==> src/rtl/xor_parity_rx_pkg.sv <==
// ---------------------------------------------------------------------------
// xor_parity_rx_pkg
// Shared definitions for the XOR even/odd parity serial link.
// The receiver uses them now, and the matching transmitter can reuse them.
//   - FSM state encoding: raw localparams plus an enum built on them.
//   - Frame constants: start bit and stop bit levels.
//   - cnt_width(): width of the data-bit counter for a given frame width.
// ---------------------------------------------------------------------------
package xor_parity_rx_pkg;

  localparam logic [1:0] ST_IDLE   = 2'd0;
  localparam logic [1:0] ST_DATA   = 2'd1;
  localparam logic [1:0] ST_PARITY = 2'd2;
  localparam logic [1:0] ST_STOP   = 2'd3;

  localparam logic START_BIT = 1'b0;
  localparam logic STOP_BIT  = 1'b1;

  typedef enum logic [1:0] {
    RX_IDLE   = ST_IDLE,
    RX_DATA   = ST_DATA,
    RX_PARITY = ST_PARITY,
    RX_STOP   = ST_STOP
  } rx_state_t;

  // ceil(log2(width)), never less than one bit, so that a counter
  // can always be declared.
  function automatic int cnt_width(input int width);
    if (width <= 2) begin
      return 1;
    end
    return $clog2(width);
  endfunction

endpackage

==> src/rtl/xor_parity_rx_acc.sv <==
// ---------------------------------------------------------------------------
// xor_par_acc
// Single-bit running XOR accumulator: one flop and one XOR gate.
// Ports:
//   clk     system clock
//   rst_n   synchronous active-low reset (clears q)
//   clr     load clr_val into q (has priority over en)
//   clr_val seed value; gives the parity sense
//   en      fold d into q this cycle
//   d       bit to fold in
//   q       accumulated parity
// ---------------------------------------------------------------------------
module xor_par_acc (
  input  logic clk,
  input  logic rst_n,
  input  logic clr,
  input  logic clr_val,
  input  logic en,
  input  logic d,
  output logic q
);

  logic q_reg;

  always_ff @(posedge clk) begin
    if (!rst_n) begin
      q_reg <= 1'b0;
    end else if (clr) begin
      q_reg <= clr_val;
    end else if (en) begin
      q_reg <= q_reg ^ d;
    end
  end

  assign q = q_reg;

endmodule

==> src/rtl/xor_parity_rx.sv <==
// ---------------------------------------------------------------------------
// xor_parity_rx
// Serial frame receiver with a parity checker.
// Frame format: start(0), WIDTH data bits (LSB first), parity, stop(1).
// A bit is taken only on cycles where en=1.
// Parameters:
//   WIDTH  data bits per frame (2..16)
//   ODD    0 = even parity, 1 = odd parity
// Ports:
//   clk    system clock
//   rst_n  synchronous active-low reset
//   en     bit strobe
//   sin    serial line; idles high
//   dout   last received word; held until the next frame completes
//   valid  one-cycle pulse when a frame completes
//   perr   parity error of the last frame; held
//   ferr   framing error (stop bit was 0) of the last frame; held
//   busy   high while the FSM is outside IDLE; driven from a register
// ---------------------------------------------------------------------------
module xor_parity_rx
  import xor_parity_rx_pkg::*;
#(
  parameter int WIDTH = 8,
  parameter bit ODD   = 1'b0
) (
  input  logic             clk,
  input  logic             rst_n,
  input  logic             en,
  input  logic             sin,
  output logic [WIDTH-1:0] dout,
  output logic             valid,
  output logic             perr,
  output logic             ferr,
  output logic             busy
);

  localparam int             CW       = cnt_width(WIDTH);
  localparam logic [CW-1:0]  CNT_LAST = CW'(WIDTH - 1);

  rx_state_t        state_reg, state_next;
  logic [WIDTH-1:0] sreg_reg;
  logic [WIDTH-1:0] sreg_shift;
  logic [CW-1:0]    cnt_reg;
  logic [WIDTH-1:0] dout_reg;
  logic             valid_reg;
  logic             perr_reg;
  logic             ferr_reg;
  logic             busy_reg;

  logic             acc_clr;
  logic             acc_en;
  logic             acc_q;

  // Right shift with the new bit entering at the MSB. After WIDTH shifts,
  // the first data bit (the LSB) ends up in bit 0.
  generate
    for (genvar gi = 0; gi < WIDTH - 1; gi++) begin : g_shift
      assign sreg_shift[gi] = sreg_reg[gi + 1];
    end
  endgenerate
  assign sreg_shift[WIDTH-1] = sin;

  // The accumulator is seeded with ODD when the start bit is taken.
  // After the data bits and the parity bit are folded in, zero means the
  // parity is correct for either parity sense.
  xor_par_acc u_acc (
    .clk     (clk),
    .rst_n   (rst_n),
    .clr     (acc_clr),
    .clr_val (ODD),
    .en      (acc_en),
    .d       (sin),
    .q       (acc_q)
  );

  always_comb begin
    state_next = state_reg;
    acc_clr    = 1'b0;
    acc_en     = 1'b0;
    if (en) begin
      case (state_reg)
        RX_IDLE: begin
          if (sin == START_BIT) begin
            state_next = RX_DATA;
            acc_clr    = 1'b1;
          end
        end
        RX_DATA: begin
          acc_en = 1'b1;
          if (cnt_reg == CNT_LAST) begin
            state_next = RX_PARITY;
          end
        end
        RX_PARITY: begin
          acc_en     = 1'b1;
          state_next = RX_STOP;
        end
        RX_STOP: begin
          // A low stop bit is only reported as an error. It is never
          // taken as the start of a new frame.
          state_next = RX_IDLE;
        end
        default: state_next = RX_IDLE;
      endcase
    end
  end

  always_ff @(posedge clk) begin
    if (!rst_n) begin
      state_reg <= RX_IDLE;
      sreg_reg  <= '0;
      cnt_reg   <= '0;
      dout_reg  <= '0;
      valid_reg <= 1'b0;
      perr_reg  <= 1'b0;
      ferr_reg  <= 1'b0;
      busy_reg  <= 1'b0;
    end else begin
      state_reg <= state_next;
      busy_reg  <= (state_next != RX_IDLE);
      valid_reg <= 1'b0;
      if (en) begin
        case (state_reg)
          RX_IDLE: begin
            if (sin == START_BIT) begin
              cnt_reg <= '0;
            end
          end
          RX_DATA: begin
            sreg_reg <= sreg_shift;
            // The counter stops at the last index, so it never wraps
            // inside a frame, even when WIDTH is a power of two.
            if (cnt_reg != CNT_LAST) begin
              cnt_reg <= cnt_reg + CW'(1);
            end
          end
          RX_STOP: begin
            dout_reg  <= sreg_reg;
            perr_reg  <= acc_q;
            ferr_reg  <= (sin != STOP_BIT);
            valid_reg <= 1'b1;
          end
          default: ;
        endcase
      end
    end
  end

  assign dout  = dout_reg;
  assign valid = valid_reg;
  assign perr  = perr_reg;
  assign ferr  = ferr_reg;
  assign busy  = busy_reg;

endmodule

==> config.mk <==
export PLATFORM = asap7
export DESIGN_NAME = xor_parity_rx
export DESIGN_NICKNAME = d
export VERILOG_FILES = /design/src/rtl/xor_parity_rx_pkg.sv /design/src/rtl/xor_parity_rx_acc.sv /design/src/rtl/xor_parity_rx.sv
export SDC_FILE = /design/constraint.sdc
export NUM_CORES = 1
export LEC_CHECK = 0
export BUFFER_PORTS_ARGS = -buffer_cell BUFx2_ASAP7_75t_R
export CAP_MARGIN = 30
export CORE_MARGIN = 1
export CORE_UTILIZATION = 50
export CORNER = WC
export CTS_BUF_LIST = BUFx4_ASAP7_75t_R BUFx8_ASAP7_75t_R BUFx16f_ASAP7_75t_R
export DETAILED_ROUTE_END_ITERATION = 10
export PLACE_DENSITY = 0.71
export SETUP_SLACK_MARGIN = 10.0
export SYNTH_ARGS = -nofsm -noshare
export SYNTH_HDL_FRONTEND = slang
export SYNTH_SLANG_ARGS = --single-unit
export TNS_END_PERCENT = 50
==> constraint.sdc <==
# times in ps, capacitances in fF
create_clock -name clk -period 380 [get_ports clk]
set_input_delay 95 -clock clk [delete_from_list [all_inputs] [get_ports clk]]
set_output_delay 95 -clock clk [all_outputs]
set_load 2 [all_outputs]
# Word-level counts from Yosys, hierarchy flattened
# Cells that the tools add are included.
# W data, S select, Z words.
[totals]
regBits = 26
latch_bits = 0
mem_bits_rw = 0
romBits = 0
in_bits = 4
output_inout_bits = 12
wordCells = 42
memories = 0
[classes]
n_addsub = 1
multipliers = 0
n_div = 0
n_lt_le_gt_ge = 0
eq_ne = 7
shift = 0
mux = 13
bitwise = 3
n_reduce_logical = 9
[ops]
columns = ["op", "count"]
rows = [
  ["$pmux W2 S4", 1],
  ["$mux W1", 6],
  ["$mux W2", 3],
  ["$mux W3", 2],
  ["$pmux W3 S2", 1],
  ["$reduce_and A2 Y1", 3],
  ["$eq A2 B2 Y1 const B", 2],
  ["$ne A2 B2 Y1 const B", 2],
  ["$reduce_and A4 Y1", 1],
  ["$reduce_bool A2 Y1", 2],
  ["$reduce_or A2 Y1", 2],
  ["$add A3 B1 Y3 const B", 1],
  ["$eq A3 B3 Y1 const B", 1],
  ["$ne A3 B3 Y1 const B", 1],
  ["$eq A2 B1 Y1 const B", 1],
  ["$logic_not A2 Y1", 1],
  ["$not A1 Y1", 2],
  ["$xor A1 B1 Y1", 1],
]

# Logic depth before layout (Yosys ltp)
# Gate-level depths: netlist of the first run.
[logic_depth]
word_depth = 5
depth_mapped = 6
ltp_nobuf = 3

# Cells and area by module
# From an unflattened synthesis of the first run, not the netlist that was laid out.
[unflattened]
hier_cells = 156
area_unflattened_um2 = 19.552
[by_module_without_submodules]
columns = ["mod", "n_inst", "cells_each", "area_each_um2", "seq_area_each_um2"]
rows = [
  ["xor_parity_rx", 1, 148, 18.677, 7.290],
  ["xor_par_acc", 1, 8, 0.875, 0.292],
]

# Worst setup path after synthesis of the first run
# Ideal clock, no wire load.
[synth_timing]
kind = "register to register"
from = "reg state_reg[0]"
to = "reg dout_reg[0] (netlist: dout[0])"
arrival_ps = 281.1
required_ps = 352.7
path_slack_ps = 71.6
path_stages_with_launch = 7
synth_period_minus_slack_ps = 308.4
path_cell_list = "DFFHQNx1 > BUFx4f > INVx2 > AND3x1 > BUFx3 > OA211x2 > BUFx3"
[synth_between]
elab_chain_cells = 2
[synth_lines]
columns = ["element", "line_no", "text"]
rows = [
  ["from (decl)", "xor_parity_rx.sv:40", "rx_state_t state_reg, state_next;"],
  ["from (signal assigned)", "xor_parity_rx.sv:119", "state_reg <= state_next;"],
  ["$eq A2 B2 Y1", "xor_parity_rx.sv:123", "case (state_reg)"],
  ["$reduce_and A2 Y1 (no line)", "-", ""],
  ["to (signal assigned)", "xor_parity_rx.sv:138", "dout_reg <= sreg_reg;"],
  ["to (decl)", "xor_parity_rx.sv:44", "logic [WIDTH-1:0] dout_reg;"],
]
# No other way between the ends.
# A chain may end at the register's enable or synchronous reset.

# Worst setup path after layout of the first run
[layout_timing]
from = "reg state_reg[1]"
to = "reg dout_reg[6] (netlist: dout[6])"
# Same word-level chain as after synthesis.

==> summary.md, run 1 <==
## CTS
- Post-CTS Resized: 0
- number of buffers inserted for hold repair after clock tree synthesis: 0
- # H-tree levels: 1
- TritonCTS clock tree: done
- clock tree root buffer cell: BUFx4_ASAP7_75t_R
- clock insertion delay at the later pin of the skew report: 76 ps
- Reg clk slew, reported paths: 39 ps
- CTS Buf Count: 3
- number of sinks driven by the clock tree: 26
- setup bufs post-CTS: 0
- maximum clock insertion buffer count: 2

## Timing
- Period Utilization, post-route: 87.18%
- Setup Total Neg Slack: 0 ps
- f_max: 3019 MHz
- final period demand of the worst path: 331.3 ps
- Hold Vio Cnt, Final: 0
- count of endpoints failing setup in the final report: 0
- count of pins over their slew limit: 0
- unrepaired setup endpoints after global routing: no
- Worst-Margin Slew: 135.9 ps
- Max-Slew Margin vs Limit: 57.52%
- hold slack: 74.20 ps
- maximum clock skew at final layout: 4.172 ps

## Layout
- final net count: 151
- area growth from synthesis to layout: -0.8924%
- filler cell count in the final layout: 208
- Antenna diodes: 0
- fraction of the core area covered by cells at the end of the flow: 52.57%
- fraction of final layout cells with drive strength greater than 1: 38.62%

## Power and ir drop
- final total power: 107.1 uW
- highest ir drop seen on vdd: 1.601 mV
- Power per Cell Area: 5524 mW/mm^2
- leakage: 0.2372 uW

## Critical path
- largest fanout on the critical path: 12
- delay contributed by the slowest stage of the critical path: 122 ps
- reg2reg setup slack: 49 ps
- crit end category: register
- Worst Setup Start Kind: register
- slowest stage cell, crit path: DFFHQNx1_ASAP7_75t_R
- crit-path cells: INVx1 > AND3x1 > OA211x2
- required time at the worst-slack endpoint: 437 ps
- Critical Setup Path Class: register to register
- Worst Path Buf+Inv: 1
- kind of cell adding the most delay to the critical path: flip-flops
- Arr. time, crit path: 388 ps

## Synth
- post-synthesis area per instance: 0.1262 um^2
- dominant combinational cell family by area after synthesis: buffers and inverters
- asr flop ratio synth: 0%
- Synth cell types: 27
- area share of xor/xnor cells in the synthesized design: 0.8197%
- number of instances in the synthesized netlist: 155
- adder-cell share of the synthesized area: 0%
- number of synthesized register bits: 26
- proportion of synthesized chip area in sequential cells: 38.75%
- YS warnings: 1
- area fraction in and, or, nand and nor cells after synthesis: 19.45%
- compound-gate portion of the synthesized area: 18.55%
- leading register cell type out of synthesis: DFFHQNx1_ASAP7_75t_R
- post-synthesis instance area: 19.57 um^2
- synth top area cells: DFFHQNx1_ASAP7_75t_R, OA211x2_ASAP7_75t_R, INVx1_ASAP7_75t_R
- Synth area leader: DFFHQNx1_ASAP7_75t_R
- post-synth top area share: 38.75%
- net count of the mapped netlist: 159

## Route
- DRC marker count from the first detailed-route iteration: 42
- antenna viol nets, final: 0
- post-detailed-routing wire length: 268 um
- DRT Pass-1 Iters: 2
- Via density: 5.878
- detailed-route DRC error count: 0
- post-detailed-route wirelength per cell: 1.418 um
- total vias in the final route: 1111

## Global route
- via count of the first global-routing pass: 1098
- total gr overflow: 0
- maximum number of pins on one net before global-route repair: 26
- wire length of the first global-routing pass: 461 um
- global-route usage over all layers: 5.260%

## Min path
- class of the most critical hold timing path: primary input to register

## Floorplan
- area of the placeable core: 36.89 um^2
- die width: 8.255 um
- floorplan row count: 22
- starting density of the core: 53.04%
- height of the chip: 8.255 um
- area of the die: 68.15 um^2
- number of ports placed on the die boundary: 16

## Run
- Maximum Capacitance Violations: 0

## Placement
- placed wire-length estimate after detailed placement: 187.3 um
- number of port buffers: 15
- Placer Congestion: 0.4887

## Outcome
- outcome: completed

[layer usage]
metal,vias up,wire [um],global-route usage [%]
M7,-,0,0
M6,0,0,0
M5,0,13,2.642
M4,13,18,1.966
M3,38,124,9.616
M2,582,111,11.67
M1,478,-,-
[final timing paths]
check / to / cells past startpoint / startpoint
max reg2reg: dout[6] / 3 / state_reg[1]
max: dout[6] / 3 / state_reg[1]
min reg2reg: u_acc.q / 2 / u_acc.q
min: state_reg[1] / 3 / en
[per-stage QoR]
step	area [um^2]	instances	setup slack, ps
after floorplan	19.57	155	71.56
after global placement	19.09	186	51.11
after detailed placement	19.09	186	48.13
after CTS	19.39	189	48.31
after global routing	19.39	189	30.65
final	19.39	189	48.72
[cell type report]
cell class / count / area [um^2] / share of cell area [%]
Sequential cell: 26 / 7.582 / 39.10
Timing Repair Buffer: 18 / 1.327 / 6.842
Clock buffer: 3 / 0.3062 / 1.579
Multi-Input combinational cell: 69 / 7.596 / 39.17
Inverter: 29 / 1.298 / 6.692
Tap cell: 44 / 1.283 / 6.617
[layout by cell type (no fill, tap or decap), drive strengths merged]
master	count
AOI211	1
NOR3	3
OA21	4
AND4	1
OAI21	1
AO21	3
OR3	12
OR4	11
OA211	20
OR2	2
NAND2	3
OA31	1
XNOR2	1
AND3	1
INV	29
AND2	3
NOR2	1
BUF	21
AOI21	1
DFFHQN	26
[tightest hold or removal path, delay by kind of cell]
kind,cells,cell delay [ps]
AOI/OAI and AO/OA,2,49
buffers and inverters,1,31
[cells in the mapped netlist, types with 2 or more instances]
cell type,instances
NAND2x1_ASAP7_75t_R,2
INVx2_ASAP7_75t_R,2
BUFx4f_ASAP7_75t_R,2
AND2x2_ASAP7_75t_R,2
BUFx6f_ASAP7_75t_R,5
OR3x1_ASAP7_75t_R,12
INVx1_ASAP7_75t_R,27
NOR3x1_ASAP7_75t_R,3
OA211x2_ASAP7_75t_R,20
DFFHQNx1_ASAP7_75t_R,26
AO21x1_ASAP7_75t_R,3
BUFx3_ASAP7_75t_R,13
BUFx2_ASAP7_75t_R,10
OR2x2_ASAP7_75t_R,2
OR4x1_ASAP7_75t_R,11
OA21x2_ASAP7_75t_R,4
[logic make-up after synthesis]
logic type      Yosys count
compound gates           31
xor+xnor                  1
buf+inv                  60
flops                    26
simple gates             37
[power breakdown]
| part | switching, uW | internal [uW] |
|---|---|---|
| clock network | 17.6 | 11.3 |
| registers | 0.718 | 65.7 |
| logic | 6.90 | 4.75 |
| total | 25.2 | 81.7 |
Note: power is estimated with default switching activity, not from simulation.
==> run 2: changes to the inputs <==
--- a/config.mk
+++ b/config.mk
@@ -5,6 +5,7 @@
 export SDC_FILE = /design/constraint.sdc
 export NUM_CORES = 1
 export LEC_CHECK = 0
+export ABC_AREA = 1
 export BUFFER_PORTS_ARGS = -buffer_cell BUFx2_ASAP7_75t_R
 export CAP_MARGIN = 30
 export CORE_MARGIN = 1
==> run 2 against run 1 <==
  * Non-clock buffer count fell by 1
  * Clock skew rose by 0.43 ps
  * First-iteration DRC count fell by 86%
  * Final cell count rose by 1.1%
  * Clock power rose by 9.3%
  * Sequential cell count did not move
  * Critical path depth rose by 1
  * Synthesized area fell by 6.9%
  * Combinational power rose by 8%
  * Register-to-register slack improved by 6 ps
  * Core utilization rose by 4.3 points
  * Critical path type unchanged
==> summary.md, run 2 <==
## Outcome
- outcome: completed

## CTS
- maximum clock insertion buffer count: 2, unchanged
- clock tree root buffer cell: BUFx4_ASAP7_75t_R
- Post-CTS Resized: 0, unchanged
- Reg clk slew, reported paths: 42 ps, +3 ps
- clock insertion delay at the later pin of the skew report: 78 ps, +2 ps
- number of buffers inserted for hold repair after clock tree synthesis: 0, unchanged
- setup bufs post-CTS: 0, unchanged
- TritonCTS clock tree: done
- CTS Buf Count: 3, unchanged
- number of sinks driven by the clock tree: 26, unchanged
- # H-tree levels: 1, unchanged

## Timing
- f_max: 3073 MHz, +1.8%
- Worst-Margin Slew: 124.0 ps, -11.91 ps
- count of pins over their slew limit: 0, unchanged
- final period demand of the worst path: 325.5 ps, -5.820 ps
- maximum clock skew at final layout: 4.597 ps, +0.4255 ps
- unrepaired setup endpoints after global routing: no
- Setup Total Neg Slack: 0 ps, unchanged
- Hold Vio Cnt, Final: 0, unchanged
- Period Utilization, post-route: 85.65%, -1.5 points
- Setup WS post-layout: 54.54 ps, +5.820 ps
- count of endpoints failing setup in the final report: 0, unchanged
- Max-Slew Margin vs Limit: 61.24%, +3.7 points

## Route
- Via density: 5.613, -4.5%
- post-detailed-route wirelength per cell: 1.309 um, -7.7%
- DRT Pass-1 Iters: 2, unchanged
- antenna viol nets, final: 0, unchanged
- top metal layer carrying routed signals: M5
- M3 Wirelength: 121 um, -2.4%
- routed length on M4: 15 um, -17%
- total vias in the final route: 1072, -3.5%
- post-detailed-routing wire length: 250 um, -6.7%
- DRC marker count from the first detailed-route iteration: 6, -86%
- detailed-route DRC error count: 0, unchanged
- sum of routed wire segments on M2: 105 um, -5.4%

## Synth
- Synth area leader: DFFHQNx1_ASAP7_75t_R
- area fraction in and, or, nand and nor cells after synthesis: 14.00%, -5.4 points
- proportion of synthesized chip area in sequential cells: 41.60%, +2.9 points
- number of synthesized register bits: 26, unchanged
- adder-cell share of the synthesized area: 0%, unchanged
- net count of the mapped netlist: 137, -14%
- post-synth top area share: 41.60%, +2.9 points
- leading register cell type out of synthesis: DFFHQNx1_ASAP7_75t_R
- compound-gate portion of the synthesized area: 31.52%, +13 points
- most common library cells after synthesis: DFFHQNx1_ASAP7_75t_R, AOI21x1_ASAP7_75t_R, INVx1_ASAP7_75t_R
- post-synthesis area per instance: 0.1370 um^2, +8.6%
- area share of xor/xnor cells in the synthesized design: 1.760%, +0.94 points
- asr flop ratio synth: 0%, unchanged
- number of instances in the synthesized netlist: 133, -14%
- Synth cell types: 26, -3.7%
- post-synthesis instance area: 18.23 um^2, -6.9%
- synth top area cells: DFFHQNx1_ASAP7_75t_R, AOI21x1_ASAP7_75t_R, OA21x2_ASAP7_75t_R
- YS warnings: 1, unchanged
- most used standard cell by instance count after synthesis: DFFHQNx1_ASAP7_75t_R
- dominant combinational cell family by area after synthesis: compound AO/OA/AOI/OAI gates

## Power and ir drop
- switching power summed over all nets: 29.42 uW, +17%
- highest ir drop seen on vdd: 1.874 mV, +17%
- fraction of power consumed by the clock network: 28.1%, +1.2 points
- fraction of power spent switching nets: 26.16%, +2.6 points
- leakage: 0.2393 uW, +0.89%
- share of total power in sequential cells: 60.6%, -1.4 points
- final total power: 112.5 uW, +5.0%
- relative contribution of combinational cells to total power: 11.3%, +0.3 points
- Power per Cell Area: 5555 mW/mm^2, +0.57%
- internal power of the cells: 82.83 uW, +1.4%

## Critical path
- Arr. time, crit path: 383 ps, -5 ps
- Worst Setup Start Kind: register
- reg-to-reg critical path endpoint: sreg_reg[2]
- largest fanout on the critical path: 10, -2
- Critical Setup Path Class: register to register
- worst r2r src: state_reg[0]
- required time at the worst-slack endpoint: 437 ps, about the same
- Reg2Reg Depth: 4, +1
- reg2reg setup slack: 55 ps, +6 ps
- crit end category: register

## Floorplan
- height of the chip: 8.037 um, -2.6%
- starting density of the core: 51.19%, -1.9 points
- die width: 8.037 um, -2.6%
- number of ports placed on the die boundary: 16, unchanged
- area of the placeable core: 35.60 um^2, -3.5%
- area of the die: 64.59 um^2, -5.2%
- floorplan row count: 22, unchanged

## Min path
- worst hold stages: 3, unchanged
- class of the most critical hold timing path: primary input to register
- start point of the worst hold path: rst_n
- Worst Hold Path EP: cnt_reg[0]

## Layout
- area growth from synthesis to layout: 11.12%
- top library cells by usage in the layout, fill and taps aside: DFFHQNx1_ASAP7_75t_R, AOI21x1_ASAP7_75t_R, INVx1_ASAP7_75t_R
- final net count: 152, +0.66%
- area of all placed cells without fillers: 20.25 um^2, +4.4%
- fraction of final layout cells with drive strength greater than 1: 31.29%, -7.3 points
- Antenna diodes: 0, unchanged
- most common cell after layout, fill and taps aside: DFFHQNx1_ASAP7_75t_R

## Placement
- Placed Instance Area: 19.87 um^2, +4.1%
- number of port buffers: 15, unchanged
- placed wire-length estimate after detailed placement: 193.5 um, +3.3%
- worst slack after detailed placement: 59.01 ps, +10.88 ps
- Placer Congestion: 0.4802, -1.7%

## Global route
- total gr overflow: 0, unchanged
- global-route usage over all layers: 5.204%, -0.056 points
- maximum number of pins on one net before global-route repair: 22, -15%
- via count of the first global-routing pass: 1050, -4.4%
- wire length of the first global-routing pass: 437 um, -5.2%

## Run
- Maximum Capacitance Violations: 0, unchanged

## run 2: changes by cell type after synthesis, sizes merged, moves of 6 or more
cell	previous run	this run
BUF	31	7
AOI21	1	23
OA211	20	0
OR3	12	0
OR4	11	0
AO21	3	11
OA21	4	12
INV	29	23
NAND2	3	9
NOR2	1	7
## run 2: stage by stage
stage	util (%)	hold slack (ps)	std cells
global placement	55.81	86.33	187
global route	56.88	50.16	191
CTS	56.88	49.54	191
finish	56.88	49.31	191
floorplan	-	83.42	133
detailed placement	55.81	87.14	187
## run 2: worst max-delay path, stage by stage, from the launching register on
cell	delay (ps)
DFFHQNx1_ASAP7_75t_R	134
NOR2x2_ASAP7_75t_R	52
NAND2x2_ASAP7_75t_R	53
INVx3_ASAP7_75t_R	40
AOI21x1_ASAP7_75t_R	23
## run 2: final cells by class
type / instances / area [um^2]
Sequential cell: 26 / 7.582
Clock buffer: 3 / 0.3062
Tap cell: 44 / 1.283
Multi-Input combinational cell: 77 / 8.617
Clock inverter: 1 / 0.07290
Timing Repair Buffer: 17 / 1.254
Inverter: 23 / 1.137
Fill cell: 192 / 15.35
## run 2: routing by layer
metal	vias to the layer above	track usage, %
M1	455	-
M2	572	11.38
M3	35	10.41
M4	10	1.888
M5	0	1.718
M6	0	0
M7	-	0
## run 2: worst max path at each step
stage / start / end / slack, ps
CTS: state_reg[0] / sreg_reg[1] / 54
global placement: rst_n / sreg_reg[4] / 61
finish: state_reg[0] / sreg_reg[2] / 55
detailed placement: state_reg[0] / sreg_reg[1] / 59
floorplan: state_reg[1] / dout[0] / 76
global route: state_reg[0] / sreg_reg[2] / 45
## run 2: logic make-up (layout without fill, tap and decap cells)
| family | Yosys count | after routing |
|---|---|---|
| flip-flops | 26 | 26 |
| AO/OA/AOI/OAI | 53 | 53 |
| AND/OR/NAND/NOR | 22 | 22 |
| buffers and inverters | 30 | 44 |
| XOR/XNOR | 2 | 2 |
## run 2: power by group through the flow
stage | Sequential, uW | Clock [uW] | Combinational (uW)
2_1_floorplan | 70.4 | 0 | 12.9
3_3_place_gp | 70.9 | 0 | 12.6
3_5_place_dp | 71.0 | 0 | 12.7
4_1_cts | 68.2 | 32.3 | 12.8
5_1_grt | 68.3 | 33.6 | 13.5
6_report | 68.2 | 31.6 | 12.7
